$ cat config.mk
export PLATFORM = ihp-sg13g2
export DESIGN_NAME = id_ex_stage
export DESIGN_NICKNAME = d
export VERILOG_FILES = /design/src/rtl/id_ex_stage.sv
export SDC_FILE = /design/constraint.sdc
export NUM_CORES = 1
export LEC_CHECK = 0
export BUFFER_PORTS_ARGS = -buffer_cell sg13g2_buf_2
export CAP_MARGIN = 40
export CORE_MARGIN = 25
export CORE_UTILIZATION = 53
export DETAILED_ROUTE_END_ITERATION = 16
export PLACE_DENSITY = 0.92
export SLEW_MARGIN = 5
export SYNTH_ARGS = -nofsm -noshare
export SYNTH_HDL_FRONTEND = slang
export SYNTH_SLANG_ARGS = --single-unit
export TNS_END_PERCENT = 10
$ cat constraint.sdc
create_clock -name clk -period 6.3 [get_ports clk]
set_input_delay 0.63 -clock clk [delete_from_list [all_inputs] [get_ports clk]]
set_output_delay 0.63 -clock clk [all_outputs]
set_load 0.02 [all_outputs]
$ cat src/rtl/id_ex_stage.sv
// id_ex_stage: ID/EX pipeline register of the 5-stage MIPS pipeline.
// Captures decoded fields, operands, immediate and control bits for EX.
// Detects load-use hazards against the load currently in EX. On a hazard it
// stalls the front end and injects a single bubble.
// Optional feature macro: ID_EX_STAT_EN adds a saturating 16-bit bubble_count
// output that counts load-use bubbles.
//
// Flow control: an instruction moves from ID into EX on a rising edge. This
// happens only when flush, ex_hold and load_use are all low; id_valid marks
// the payload as real. stall_up is the not-ready signal seen by PC and IF/ID:
// while it is high they must hold their contents.
// ex_hold is the not-ready signal from EX: while it is high this stage freezes.
// flush overrides both and always loads a bubble.
module id_ex_stage #(
  parameter int DATA_W = 32,
  parameter int REG_AW = 5,
  parameter int CTRL_W = 8
) (
  input  logic              clk,
  input  logic              rst,
  input  logic              id_valid,
  input  logic [REG_AW-1:0] id_rs,
  input  logic [REG_AW-1:0] id_rt,
  input  logic [REG_AW-1:0] id_rd,
  input  logic              id_uses_rt,
  input  logic [DATA_W-1:0] id_rs_data,
  input  logic [DATA_W-1:0] id_rt_data,
  input  logic [DATA_W-1:0] id_imm,
  input  logic [CTRL_W-1:0] id_ctrl,
  input  logic              id_mem_read,
  input  logic              id_reg_write,
  input  logic              flush,
  input  logic              ex_hold,
  output logic              ex_valid,
  output logic [REG_AW-1:0] ex_rs,
  output logic [REG_AW-1:0] ex_rt,
  output logic [REG_AW-1:0] ex_rd,
  output logic [DATA_W-1:0] ex_rs_data,
  output logic [DATA_W-1:0] ex_rt_data,
  output logic [DATA_W-1:0] ex_imm,
  output logic [CTRL_W-1:0] ex_ctrl,
  output logic              ex_mem_read,
  output logic              ex_reg_write,
`ifdef ID_EX_STAT_EN
  output logic [15:0]       bubble_count,
`endif
  output logic              stall_up
);

  // Pipeline register contents
  logic              valid_q,     valid_d;
  logic [REG_AW-1:0] rs_q,        rs_d;
  logic [REG_AW-1:0] rt_q,        rt_d;
  logic [REG_AW-1:0] rd_q,        rd_d;
  logic [DATA_W-1:0] rs_data_q,   rs_data_d;
  logic [DATA_W-1:0] rt_data_q,   rt_data_d;
  logic [DATA_W-1:0] imm_q,       imm_d;
  logic [CTRL_W-1:0] ctrl_q,      ctrl_d;
  logic              mem_read_q,  mem_read_d;
  logic              reg_write_q, reg_write_d;

  // Decoded per-edge action
  logic load_use;
  logic rd_nonzero;
  logic rs_match;
  logic rt_match;
  logic do_bubble;
  logic do_hold;
  logic do_load;

  // Hazard detection: a load in EX whose destination is read by the
  // instruction in ID. A load into $0 never produces a real value, so it
  // never creates a hazard.
  always_comb begin
    rd_nonzero = (rd_q != '0);
    rs_match   = (rd_q == id_rs);
    rt_match   = id_uses_rt && (rd_q == id_rt);
    load_use   = id_valid && valid_q && mem_read_q && rd_nonzero &&
                 (rs_match || rt_match);
  end

  assign stall_up = load_use || ex_hold;

  // Edge action priority: flush, then hold, then load-use bubble, then load
  always_comb begin
    do_bubble = 1'b0;
    do_hold   = 1'b0;
    do_load   = 1'b0;
    if (flush) begin
      do_bubble = 1'b1;
    end else if (ex_hold) begin
      do_hold = 1'b1;
    end else if (load_use) begin
      do_bubble = 1'b1;
    end else begin
      do_load = 1'b1;
    end
  end

  // Next-state selection for the pipeline register
  always_comb begin
    valid_d     = valid_q;
    rs_d        = rs_q;
    rt_d        = rt_q;
    rd_d        = rd_q;
    rs_data_d   = rs_data_q;
    rt_data_d   = rt_data_q;
    imm_d       = imm_q;
    ctrl_d      = ctrl_q;
    mem_read_d  = mem_read_q;
    reg_write_d = reg_write_q;
    if (do_bubble) begin
      valid_d     = 1'b0;
      rs_d        = '0;
      rt_d        = '0;
      rd_d        = '0;
      rs_data_d   = '0;
      rt_data_d   = '0;
      imm_d       = '0;
      ctrl_d      = '0;
      mem_read_d  = 1'b0;
      reg_write_d = 1'b0;
    end else if (do_load) begin
      valid_d     = id_valid;
      rs_d        = id_rs;
      rt_d        = id_rt;
      rd_d        = id_rd;
      rs_data_d   = id_rs_data;
      rt_data_d   = id_rt_data;
      imm_d       = id_imm;
      ctrl_d      = id_ctrl;
      // An empty ID slot must never write a register or touch memory.
      mem_read_d  = id_valid && id_mem_read;
      reg_write_d = id_valid && id_reg_write;
    end else if (do_hold) begin
      valid_d = valid_q;
    end
  end

  // Pipeline register with asynchronous clear
  always_ff @(posedge clk or posedge rst) begin
    if (rst) begin
      valid_q     <= 1'b0;
      rs_q        <= '0;
      rt_q        <= '0;
      rd_q        <= '0;
      rs_data_q   <= '0;
      rt_data_q   <= '0;
      imm_q       <= '0;
      ctrl_q      <= '0;
      mem_read_q  <= 1'b0;
      reg_write_q <= 1'b0;
    end else begin
      valid_q     <= valid_d;
      rs_q        <= rs_d;
      rt_q        <= rt_d;
      rd_q        <= rd_d;
      rs_data_q   <= rs_data_d;
      rt_data_q   <= rt_data_d;
      imm_q       <= imm_d;
      ctrl_q      <= ctrl_d;
      mem_read_q  <= mem_read_d;
      reg_write_q <= reg_write_d;
    end
  end

  assign ex_valid     = valid_q;
  assign ex_rs        = rs_q;
  assign ex_rt        = rt_q;
  assign ex_rd        = rd_q;
  assign ex_rs_data   = rs_data_q;
  assign ex_rt_data   = rt_data_q;
  assign ex_imm       = imm_q;
  assign ex_ctrl      = ctrl_q;
  assign ex_mem_read  = mem_read_q;
  assign ex_reg_write = reg_write_q;

`ifdef ID_EX_STAT_EN
  logic [15:0] bub_cnt_q, bub_cnt_d;
  logic        lu_bubble;

  // Only bubbles caused by load-use count; flush bubbles and holds do not
  assign lu_bubble = !flush && !ex_hold && load_use;

  // Saturating increment of the load-use bubble count
  always_comb begin
    bub_cnt_d = bub_cnt_q;
    if (lu_bubble && (bub_cnt_q != 16'hFFFF)) begin
      bub_cnt_d = bub_cnt_q + 16'd1;
    end
  end

  // Bubble counter register
  always_ff @(posedge clk or posedge rst) begin
    if (rst) begin
      bub_cnt_q <= 16'd0;
    end else begin
      bub_cnt_q <= bub_cnt_d;
    end
  end

  assign bubble_count = bub_cnt_q;
`endif

endmodule

==> results of run 1 <==
==> worst min-delay path by stage <==
stage / slack [ns] / endpoint / start
after floorplan: 0.32 / ex_ctrl[0]$_DFFE_PP0P_ / ex_ctrl[0]$_DFFE_PP0P_
after global placement: 0.27 / ex_rs_data[26]$_DFFE_PP0P_ / ex_rs_data[26]$_DFFE_PP0P_
after detailed placement: 0.28 / ex_ctrl[5]$_DFFE_PP0P_ / ex_ctrl[5]$_DFFE_PP0P_
after CTS: 0.29 / ex_imm[5]$_DFFE_PP0P_ / ex_imm[5]$_DFFE_PP0P_
after global routing: 0.30 / ex_rs_data[16]$_DFFE_PP0P_ / ex_rs_data[16]$_DFFE_PP0P_
final: 0.28 / ex_imm[5]$_DFFE_PP0P_ / ex_imm[5]$_DFFE_PP0P_
==> power by group <==
group / total, uW / internal, uW / switching (uW)
combinational: 166 / 70.9 / 94.7
clock: 604 / 379 / 225
sequential: 1110 / 1100 / 16.5
==> state kept, by name, indices dropped and copies added, names as in the netlist <==
signal / count
ex_imm: 32
ex_ctrl: 8
ex_rd: 5
ex_rt_data: 32
ex_rs: 5
ex_reg_write: 1
ex_valid: 1
ex_rt: 5
ex_mem_read: 1
ex_rs_data: 32
==> through the flow <==
stage	cell area (sq um)	cells	total power, uW
2_1_floorplan	10200	572	1210
3_3_place_gp	12500	860	1280
3_5_place_dp	12500	860	1290
4_1_cts	13400	915	1880
5_1_grt	13400	915	1940
6_report	13400	915	1880
==> per-layer routing <==
metal	GRT usage	vias to the layer above	wire (microns)
Metal4	0	2	846
Metal5	0	-	4
Metal2	0.278	2534	15800
Metal1	-	2701	-
Metal3	0.150	142	11400
==> worst min-delay path: stages (launching register included) <==
cell and delay, ns:
dfrbpq_1 0.18, nand2_1 0.04, o21ai_1 0.04
==> synthesized netlist by cell type (2+ instances only) <==
cell / n
nor2_1: 2
nand2_1: 164
nand2b_1: 3
buf_2: 4
nor4_1: 2
buf_1: 33
o21ai_1: 122
buf_8: 11
dfrbpq_1: 122
nand3b_1: 67
xor2_1: 9
nor2b_1: 12
buf_4: 2
a21oi_1: 11
==> cell usage in the layout (no fill, tap or decap), drive strengths merged, types with 2 or more instances in the layout <==
cell type,Yosys,layout
inv,1,7
nor2,3,3
a21oi,11,11
xor2,9,9
nor4,2,2
nor2b,12,12
nand2b,3,3
buf,50,387
o21ai,122,122
dfrbpq,122,122
nand3b,67,67
nand2,164,164
==> cell type report <==
cell class / count / area [sq um]
Fill cell: 856 / 5350
Sequential cell: 122 / 5980
Multi-Input combinational cell: 399 / 3630
Timing Repair Buffer: 338 / 2900
Clock inverter: 6 / 32.7
Clock buffer: 49 / 856
Inverter: 1 / 5.44
==> logic make-up after synthesis <==
group                  Yosys count
AND/OR/NAND/NOR                255
AO/OA/AOI/OAI                  134
buffers and inverters           51
XOR/XNOR                        10
flip-flops                     122
==> summary.md, run 1 <==
The flow ran to the end, but the final reports show violations. The checks that failed: max-fanout violations. The number of CTS-inserted buffers is 49. Setup repair after global routing left no endpoint under its margin.

The logs give 122 for the total number of clock tree sinks and 3 for the maximum number of buffers from clock root to sink. Prior to clock tree synthesis, the placed netlist has a worst setup slack of 3.61 ns. Clock-pin slew was measured on the worst setup and hold paths at 0.04 ns. TritonCTS built the clock tree.

The first global-routing pass estimated 41.6 mm of wire. The number of buffer and inverter instances along the worst setup path is 6, and the total of hold buffers inserted after clock tree synthesis is 0. The share of synthesized cell area in and, or, nand and nor gates was 0.222. Setup violations remaining at the end of the flow were counted as 0.

The highest-delay cell along the critical path is dfrbpq_1. The via count of the first global-routing pass came out at 5478. The number of pins exceeding their max-slew limit in the final report is 0.

For the worst setup path, the data arrival time is 2.66 ns. The logs give 2.06 mV for the worst supply voltage drop on vdd and 0.429 uW for the reported leakage power. The number of nets in the synthesized netlist is 699. The largest net degree at the start of global routing is 17, and the synthesized instance count is 572. The category of the worst setup path launch point was a flip-flop. The effective utilization at floorplan was 0.543. After floorplanning, the core was divided into 36 placement rows.

The tools report the clock root buffer as buf_4. The max-fanout violation count is 1. The synthesized netlist occupies a cell area of 10200 sq um. The least setup slack across all paths after layout is 3.92 ns.

Fraction of final layout cells with drive strength greater than 1: 0.327. The floorplan step set the die height to 189 microns. For this run, the leading register cell type out of synthesis is dfrbpq_1. The max-cap check violation count is 0.

For the share of synthesized area occupied by flip-flops and latches, the log shows 0.588. For this run, design rule violations remaining after detail routing come to 0. The cell family contributing the most delay on the critical path is buffers and inverters.

The fraction of the cycle the final worst path needs works out to 0.378. The count of instances resized after the clock tree is built came out at 0. Averaged over all synthesized cells, the footprint is 17.8 sq um. The number of levels in the clock H-tree was 5; the number of distinct library cells after synthesis was 22. The clock reaches the later pin of the worst-skew pair after 0.41 ns.

The number of tap cells inserted is 0. The first detailed-routing pass took 4 iterations. The tools report the start point of the critical path as ex_rd[3]$_DFFE_PP0P_. Dividing the detail-routed via count by the number of cells gives 5.88. For the weighted congestion at the end of routability-driven global placement, the log shows 0.561. The layout overhead on the synthesized area works out to 31.8%.

In this run the critical register-to-register path is launched from ex_rd[3]$_DFFE_PP0P_. The wire length reported by the detailed router is 28.1 mm. The mux cell area share after synthesis works out to 0.

Following the worst setup path forward leads to its endpoint at ex_rt_data[8]$_DFFE_PP0P_. The count of yosys warnings during synthesis is 1, and the width of the die is 189 microns. The hold violation total from the final report is 0.

Walking the worst path, the cells encountered are xor2_1, nor4_1, a22oi_1, nor2_2, buf_1, buf_1, buf_1, buf_1, buf_1, buf_1, o21ai_1. For the total die area, the log shows 35500 sq um. The worst hold path was traced through 2 stages. The headroom to the max-slew limit is 0.866.

The run gives 0.715 as the final core utilization. The tools report the end of the worst register-to-register path as ex_rt_data[8]$_DFFE_PP0P_. Combinational family with the most area after synthesis: simple AND/OR/NAND/NOR gates.

The run gives 398 as the initial detailed-routing violation count. Of all cell types, the one taking the most synthesized area is dfrbpq_1. STA classifies the critical path endpoint as a flip-flop. The hold slack is 0.282 ns, and the post-CTS repair timing setup buffer count is 0.

The cell count of the worst reg-to-reg path was 11. The power density normalized to cell area is 140 nW/um^2, and the final layout net count is 1038. The logs give 0 ns for the setup TNS and 18700 sq um for the floorplan core area. The setup path with the least slack is of type flip-flop to flip-flop. The count of nets left with antenna violations once routing finished came out at 0. The data required time at the worst endpoint is 6.58 ns.

The total number of vias was 5379; the placed wire-length estimate after detailed placement was 22.7 mm. Synthesis inferred 122 register bits. The run gives 3.92 ns as the reg2reg setup slack. Transition time of the tightest slew-check pin: 0.337 ns.

In this run the worst hold path is classified as flip-flop to flip-flop. The final period demand of the worst path came out at 2.38 ns. The top fanout value on the critical path works out to 7. The most numerous cell type found on the critical path is buf_1. Yosys attributes the largest share of cell area to dfrbpq_1 59%, nand2_1 12%, o21ai_1 11%. The number of buffer cells added on primary ports was 249; the compound-gate portion of the synthesized area was 0.120. The repair_antennas step left the layout with diodes totalling 0.

Dividing the detail-routed wire length by the instance count gives 30.7 microns. The run gives 0 as the initial antenna violation count. In this run the number of cells on the critical path is 11. The worst clock skew on the final layout is 0.00750 ns, and the count of pins on the block boundary is 250. The overall global routing resource usage was 0.103. The portion of synthesized cell area occupied by the leading cell type was 0.588; the post-synthesis share of cell area spent on xor and xnor gates was 0.0143.

Summed over all layers, the global routing overflow is 0. The largest single stage delay on the critical path is 0.25 ns. Peak clock frequency supported by timing: 420 MHz.
No activity file was read; power rests on OpenSTA's default activity.
==> inputs of run 2 (changes only) <==
Settings changed: ABC_AREA set to 1, CORE_UTILIZATION 53 to 44, PLACE_DENSITY 0.92 to 0.83.
Clock period 6.3 ns to 2.1 ns, I/O delays scaled along.
==> summary.md, run 2 <==
The chip height was 199 microns (+5.6%); the wire length of the first global-routing pass was 40.0 mm (-4.0%). The final number of setup-violating endpoints is 0 (unchanged), and the layout overhead on the synthesized area is 41.1%. The weighted congestion at the end of routability-driven global placement is 0.606 (+8.1%), and the total number of vias is 5283 (-1.8%). For the placed wire-length estimate after detailed placement, the log shows 22.1 mm (-2.7%). The total placed instance area is 12300 sq um (-2.0%).

Setup repair after global routing left no endpoint under its margin. For the overall global routing resource usage, the log shows 0.0907 (-0.0127). The largest area contributor in the synthesized netlist was dfrbpq_1. The most critical setup path has its endpoint at stall_up. The tree is rooted in a buf_8. The tools report the final layout net count as 1048 (+0.96%). The critical path in this run is classified as flip-flop to primary output. The area of the multi-input gates is 3320 sq um (-8.4%), and the vias per cell is 5.71 (-2.8%).

Number of buffer cells added on primary ports: 249 (unchanged). The logs give 39 (+8.3%) for the number of placement rows and 250 (unchanged) for the count of pins on the block boundary. The routed wire length per instance was 29.8 microns (-2.8%); the count of instances resized after the clock tree is built was 0 (unchanged).

The reported leakage power was 0.611 uW (+43%); the final design instance area without fill was 13800 sq um (+3.1%). Headroom to the max-slew limit: 0.853 (-0.0126). The most frequent standard cell in the layout excluding fill and tap cells was nand2_1. The run finished, with violations left. The total number of clock tree sinks is 122 (unchanged). The tools report the end of the worst register-to-register path as ex_rt_data[17]$_DFFE_PP0P_. The share of synthesized area occupied by flip-flops and latches came out at 0.610 (+0.0229).

In this run the critical register-to-register path is launched from ex_rd[1]$_DFFE_PP0P_. The run gives 0 (unchanged) as the number of tap cells inserted. The tools report the pre-CTS worst setup slack as 0.605 ns (-3.01 ns). The cell count of the worst reg-to-reg path came out at 10 (-1). Leaving out fill and tap cells, the most frequent cells in the layout are 255 x nand2_1, 252 x buf_2, 122 x dfrbpq_1, 88 x buf_1, 66 x nand4_1. The final period demand of the worst path is 1.61 ns. The number of nets still failing antenna checks after routing is 0 (unchanged), and the total die area is 39700 sq um (+12%). The floorplan core area was 21900 sq um (+17%); the transition time of the tightest slew-check pin was 0.369 ns (+0.0317 ns). The post-CTS repair timing setup buffer count was 0 (unchanged). The synthesized instance count was 576 (+0.70%). The remaining global-route overflow is 0 (unchanged). The path class of the tightest hold or removal check is primary input to flip-flop. The number of levels in the clock H-tree is 5 (unchanged). The logs give 0 (unchanged) for the initial antenna violation count and 49 (unchanged) for the number of CTS-inserted buffers. The tools report the maximum number of buffers from clock root to sink as 3 (unchanged).

Total DRC errors in the routed layout: 0 (unchanged). The worst setup path is launched from a flip-flop. The total of hold buffers inserted after clock tree synthesis came out at 1 (+1). The reg2reg setup slack was 0.60 ns (-3.32 ns).

The post-synth net total is 703 (+0.57%). Portion of synthesized cell area occupied by the leading cell type: 0.610 (+0.0229). The effective utilization at floorplan was 0.448 (-0.0948); the number of pins exceeding their max-slew limit in the final report was 0 (unchanged). The fraction of final layout cells with drive strength greater than 1 came out at 0.330 (+0.00295).

The tools report the via count of the first global-routing pass as 5447 (-0.57%). For the worst clock skew on the final layout, the log shows 0.00343 ns (-0.00407 ns). TritonCTS built the clock tree.

Sorting the synthesized cells by how often they occur yields 255 x nand2_1, 122 x dfrbpq_1, 66 x nand4_1. The width of the die was 199 microns (+5.6%). STA classifies the critical path endpoint as a primary output.

The count of yosys warnings during synthesis is 1 (unchanged), and the routed length on Metal4 is 562 microns (-34%). The initial detailed-routing violation count was 318 (-20%). The top fanout value on the critical path was 7 (unchanged).

The final reports fail on max-fanout violations. The logs give 5980 sq um (unchanged) for the register cell area after layout and 0.36 ns (-0.05 ns) for the clock latency at the later pin of the worst-skew pair. The peak clock frequency supported by timing was 621 MHz.

The cell area after synthesis is 9790 sq um (-3.7%). The fraction of the cycle the final worst path needs was 0.767; the total inserted antenna cells was 0 (unchanged). Number of synthesized register bits: 122 (unchanged). Tracing the worst setup path back leads to its startpoint at ex_rd[2]$_DFFE_PP0P_. The number of distinct library cells after synthesis is 18 (-18%).

The dominant synthesized flop cell was dfrbpq_1. The signal arrival time at the worst endpoint was 1.40 ns (-1.26 ns); the wire length reported by the detailed router was 27.6 mm (-1.7%). The cell with the most instances after synthesis is nand2_1. For the number of filler cells placed in the layout, the log shows 1092 (+28%).

The clock transition at the register clock pins on the worst setup and hold paths after CTS works out to 0.02 ns (-0.02 ns). The logs give 1 (unchanged) for the max-fanout violation count and 6.00 mV (+190%) for the worst supply voltage drop on vdd. The logs give 12.7 mm (+12%) for the detailed-routed wire length on Metal3 and 0 (unchanged) for the max-cap check violation count. The data required time at the worst endpoint was 1.89 ns (-4.69 ns); the first-pass iteration count of the detailed router was 4 (unchanged). The power density normalized to cell area came out at 506 nW/um^2 (+260%). The largest net degree at the start of global routing was 17 (unchanged). The total routed wire length on the Metal2 layer is 14.3 mm (-9.6%). The tools report the hold violation total from the final report as 0 (unchanged). Ranked by total cell area, the synthesized netlist is headed by dfrbpq_1 61%, nand2_1 19%, nand4_1 7.3%. The run gives 0.489 ns (-3.43 ns) as the least setup slack across all paths after layout. The per-instance average area after synthesis is 17.0 sq um (-4.4%). Setup TNS: 0 ns (unchanged).
## run 2: changes by cell type after synthesis, moves of 4 or more
cell | previous run | this run
a21oi_1 | 11 | 1
buf_8 | 11 | 4
inv_1 | 1 | 7
nand2_1 | 164 | 255
nand3b_1 | 67 | 0
nand4_1 | 1 | 66
nor2b_1 | 12 | 2
o21ai_1 | 122 | 55
xnor2_1 | 1 | 5
xor2_1 | 9 | 2
## run 2: worst max-delay path, stage by stage, from the launching register on
cell and delay [ns]:
dfrbpq_1 0.26, nand2b_1 0.11, nor2b_1 0.09, nand3_1 0.10, nand2_1 0.07, nand2_2 0.12
nand2_2 0.13, buf_2 0.15
## run 2: cell type report
| class | instances | area share |
|---|---|---|
| flip-flops and latches | 122 | 0.433 |
| clock inverters | 6 | 0.00236 |
| inverters | 7 | 0.00289 |
| multi-input cells | 400 | 0.240 |
| repair buffers | 341 | 0.213 |
| clock buffers | 49 | 0.109 |
## run 2: kinds of logic after synthesis
family	count (synthesis)	synth area share
AND/OR/NAND/NOR	337	0.277
flip-flops	122	0.610
AO/OA/AOI/OAI	56	0.0519
buffers and inverters	54	0.0504
XOR/XNOR	7	0.0104
## run 2: per-stage QoR
| step | hold WS (ns) | total power, uW | cells | utilization |
|---|---|---|---|---|
| after floorplan | 0.316 | 3600 | 576 | - |
| after global placement | 0.278 | 3850 | 869 | 0.561 |
| after detailed placement | 0.282 | 3850 | 869 | 0.561 |
| after CTS | 0.00388 | 7020 | 925 | 0.632 |
| after global routing | 0.00286 | 7180 | 925 | 0.632 |
| final | 0.0243 | 6990 | 925 | 0.632 |
## run 2: how the worst min path moves through the flow
stage                          startpoint                          to  slack, ns  depth (start not counted)
finish                     id_rt_data[27]  ex_rt_data[27]$_DFFE_PP0P_       0.02                          3
global route               id_rt_data[26]  ex_rt_data[26]$_DFFE_PP0P_      0.003                          3
CTS                            id_imm[10]      ex_imm[10]$_DFFE_PP0P_      0.004                          3
detailed placement  ex_imm[7]$_DFFE_PP0P_       ex_imm[7]$_DFFE_PP0P_       0.28                          2
global placement    ex_imm[3]$_DFFE_PP0P_       ex_imm[3]$_DFFE_PP0P_       0.28                          2
floorplan                    id_reg_write    ex_reg_write$_DFFE_PP0P_       0.32                          2
## run 2: power by group
group / switching [uW] / internal [uW]
registers: 48.0 / 3300
logic: 292 / 198
clock network: 893 / 2260
total: 1230 / 5760
## run 2: per-layer routing
metal   up-vias  global-route usage  share of wire
Metal3      102               0.151           0.46
Metal2     2470               0.219           0.52
Metal4        4            0.000563          0.020
Metal1     2707                   -              -
Metal5        -                   0        0.00062
==> inputs of run 3 (changes only) <==
Clock period 2.1 ns to 1.3 ns, I/O delays scaled along.
==> summary.md, run 3 (synthesis gave the netlist of run 2 again) <==
For the initial detailed-routing violation count, the log shows 513 (+61%). STA classifies the critical path startpoint as a flip-flop. The wire length reported by the detailed router is 34.8 mm (+26%). The non-filler instance count after layout is 1066 (+15%).

The tools report the share of total power in the clock network as 0.439 (-0.012). The overall global routing resource usage is 0.115 (+0.0242). In this run the most critical hold path is launched from ex_hold. The combinational fraction of design power is 0.095 (+0.025).

The headroom to the max-slew limit came out at 0.895 (+0.0419). The remaining global-route overflow was 0 (unchanged); the effective utilization at floorplan was 0.448 (unchanged). For the Metal4 usage in global routing, the log shows 0.00676 (+0.00620).

The launching point of the worst reg2reg path is ex_rd[3]$_DFFE_PP0P_. STA classifies the critical path endpoint as a primary output. The run gives 0.623 (+2.8%) as the weighted congestion at the end of routability-driven global placement. Setup repair after global routing could not meet its margin everywhere. The tools report the global-route Metal2 utilization as 0.297 (+0.0777). The number of filler cells placed in the layout was 853 (-22%); the worst supply voltage drop on vdd was 18.2 mV (+200%). The critical path in this run is classified as flip-flop to primary output. Clock tree synthesis selected as its root buffer the cell buf_8. The initial antenna violation count was 0 (unchanged). For the final layout net count, the log shows 1189 (+13%). For the total placed cells including tap cells, the log shows 882 (+1.5%). The switching fraction of total power is 0.180 (+0.00371), and the maximum number of buffers from clock root to sink is 3 (unchanged).

The chip height came out at 199 microns (unchanged). The run gives 0.36 ns (about the same) as the clock latency at the later pin of the worst-skew pair. The via count of the first global-routing pass is 6243 (+15%), and the routed wire length per instance is 32.6 microns (+9.4%). The total inserted antenna cells is 0 (unchanged), and the floorplan core area is 21900 sq um (unchanged).

The signal arrival time at the worst endpoint is 1.19 ns (-0.21 ns), and the width of the die is 199 microns (unchanged). Highest-delay cell along the critical path: dfrbpq_2. The final number of setup-violating endpoints was 2 (+2); the total DRC errors in the routed layout was 0 (unchanged).

The max-cap check violation count is 0 (unchanged). The number of levels in the clock H-tree came out at 5 (unchanged). The run gives 0.171 (+0.0203) as the global-route track usage on Metal3. The number of placement rows was 39 (unchanged); the count of pins on the block boundary was 250 (unchanged).

The number of nets still failing antenna checks after routing is 0 (unchanged), and the share of total power in sequential cells is 0.465 (-0.014). The vias per cell is 5.93 (+3.8%). The min-delay analysis places its worst path in the category primary input to flip-flop. The most frequent standard cell in the layout excluding fill and tap cells is buf_2. The data required time at the worst endpoint was 1.17 ns (-0.72 ns). The power density normalized to cell area was 717 nW/um^2 (+42%). The critical path goes through buf_1, xnor2_1, nand2_1, nand2_2, nand2_2, buf_8, nand2_2, buf_8. The number of buffer cells added on primary ports came out at 249 (unchanged).

TritonCTS built the clock tree. The top fanout value on the critical path was 5 (-2); the peak clock frequency supported by timing was 758 MHz. The tools report the least setup slack across all paths after layout as -0.0196 ns (-0.509 ns).

The number of tap cells inserted was 0 (unchanged); the fraction of the cycle the final worst path needs was 1.02. The first-pass iteration count of the detailed router is 4 (unchanged), and the net switching power is 2090 uW (+70%). Layout overhead on the synthesized area: 65.7%. The worst clock skew on the final layout is 0.00566 ns (+0.00223 ns), and the internal power consumption is 9530 uW (+66%).

Hold slack: 0.0177 ns (-0.00662 ns). The total number of clock tree sinks came out at 122 (unchanged). Among cell families on the critical path, the largest total delay comes from buffers and inverters. The hold violation total from the final report is 0 (unchanged), and the number of CTS-inserted buffers is 49 (unchanged). The global routing stage identified its most utilized layer as Metal2. The tools report the wire length of the first global-routing pass as 50.0 mm (+25%). The final period demand of the worst path is 1.32 ns. The run gives 0.531 uW (-13%) as the reported leakage power. The largest net degree at the start of global routing came out at 17 (unchanged).

Cell seen most often among critical-path stages: nand2_2. The number of pins exceeding their max-slew limit in the final report is 0 (unchanged), and the biggest cell delay along the critical path is 0.21 ns (-0.05 ns). The transition time of the tightest slew-check pin came out at 0.264 ns (-0.105 ns). For the max-fanout violation count, the log shows 1 (unchanged). The library cells used most frequently in the layout, excluding fill and tap cells, are 269 x buf_2, 254 x nand2_1, 120 x dlygate4sd3_1, 117 x dfrbpq_1, 73 x buf_1. The run gives 22.6 mm (+2.6%) as the placed wire-length estimate after detailed placement.

The checks that failed: max-fanout violations, negative setup slack. The tools report the start point of the critical path as ex_rd[3]$_DFFE_PP0P_. The total number of vias was 6319 (+20%). The run gives 39700 sq um (unchanged) as the total die area. The fraction of final layout cells with drive strength greater than 1 works out to 0.326 (-0.00421). The number of buffer and inverter instances along the worst setup path works out to 3 (+2). The clock transition at the register clock pins on the worst setup and hold paths after CTS works out to 0.02 ns (about the same). The run finished, with violations left.

The setup TNS is -0.0303 ns (-0.0303 ns).
## run 3: worst paths after layout
check | endpoint | slack (ns) | cells past startpoint
max | stall_up | -0.02 | 8
min | ex_valid$_DFFE_PP0P_ | 0.02 | 4
min in group asynchronous | ex_rt_data[20]$_DFFE_PP0P_ | 0.04 | 2
max in group asynchronous | ex_rd[3]$_DFFE_PP0P_ | 0.75 | 4
max reg2reg | ex_imm[6]$_DFFE_PP0P_ | -0.01 | 10
min reg2reg | ex_rs_data[18]$_DFFE_PP0P_ | 0.29 | 2
## run 3: metal layers
| metal | part of all wire | wire, microns | vias up |
|---|---|---|---|
| Metal1 | - | - | 2991 |
| Metal2 | 0.52 | 18100 | 3027 |
| Metal3 | 0.42 | 14700 | 299 |
| Metal4 | 0.056 | 1960 | 2 |
| Metal5 | 0.000058 | 2 | - |
## run 3: timing repair
| item | 4_1_cts | 5_1_grt |
|---|---|---|
| setup buffers | 9 | 2 |
| pin swaps | 3 | 3 |
| hold buffers | 121 | 0 |
| endpoints found under the setup margin | 1 | 85 |
| resized for setup | 8 | 14 |
| endpoints found under the hold margin | 121 | 0 |
| gates cloned | 0 | 0 |
## run 3: per-stage QoR
| stage | util | power [uW] | setup WS [ns] | cell area (sq um) |
|---|---|---|---|---|
| 4_1_cts | 0.740 | 11600 | -0.0183 | 16200 |
| 5_1_grt | 0.742 | 11900 | -0.117 | 16200 |
| 6_report | 0.742 | 11600 | -0.0196 | 16200 |
| 3_5_place_dp | 0.575 | 6270 | 0.0584 | 12600 |
| 3_3_place_gp | 0.575 | 6250 | 0.106 | 12600 |
| 2_1_floorplan | - | 5800 | 0.194 | 9800 |
## run 3: power by group through the flow
stage	combinational, uW	sequential, uW	clock (uW)
3_5_place_dp	835	5440	0
3_3_place_gp	824	5430	0
4_1_cts	1070	5400	5120
6_report	1110	5410	5110
2_1_floorplan	262	5540	0
5_1_grt	1180	5420	5330
## run 3: final cells by class
type	instances	area [sq um]	share of cell area
repair buffers	482	5330	0.329
clock inverters	6	32.7	0.00201
flip-flops and latches	122	5990	0.369
multi-input cells	400	3320	0.205
clock buffers	49	1500	0.0927
inverters	7	43.5	0.00268
## run 3: worst register-to-register path: stages, from the launching register on
cell and delay, ns:
dfrbpq_2 0.20, buf_1 0.10, xnor2_1 0.11, nand2_1 0.06, nand2_2 0.06, nand2_2 0.05, buf_1 0.12, nand2_2 0.11
buf_8 0.12, buf_2 0.11, o21ai_1 0.14
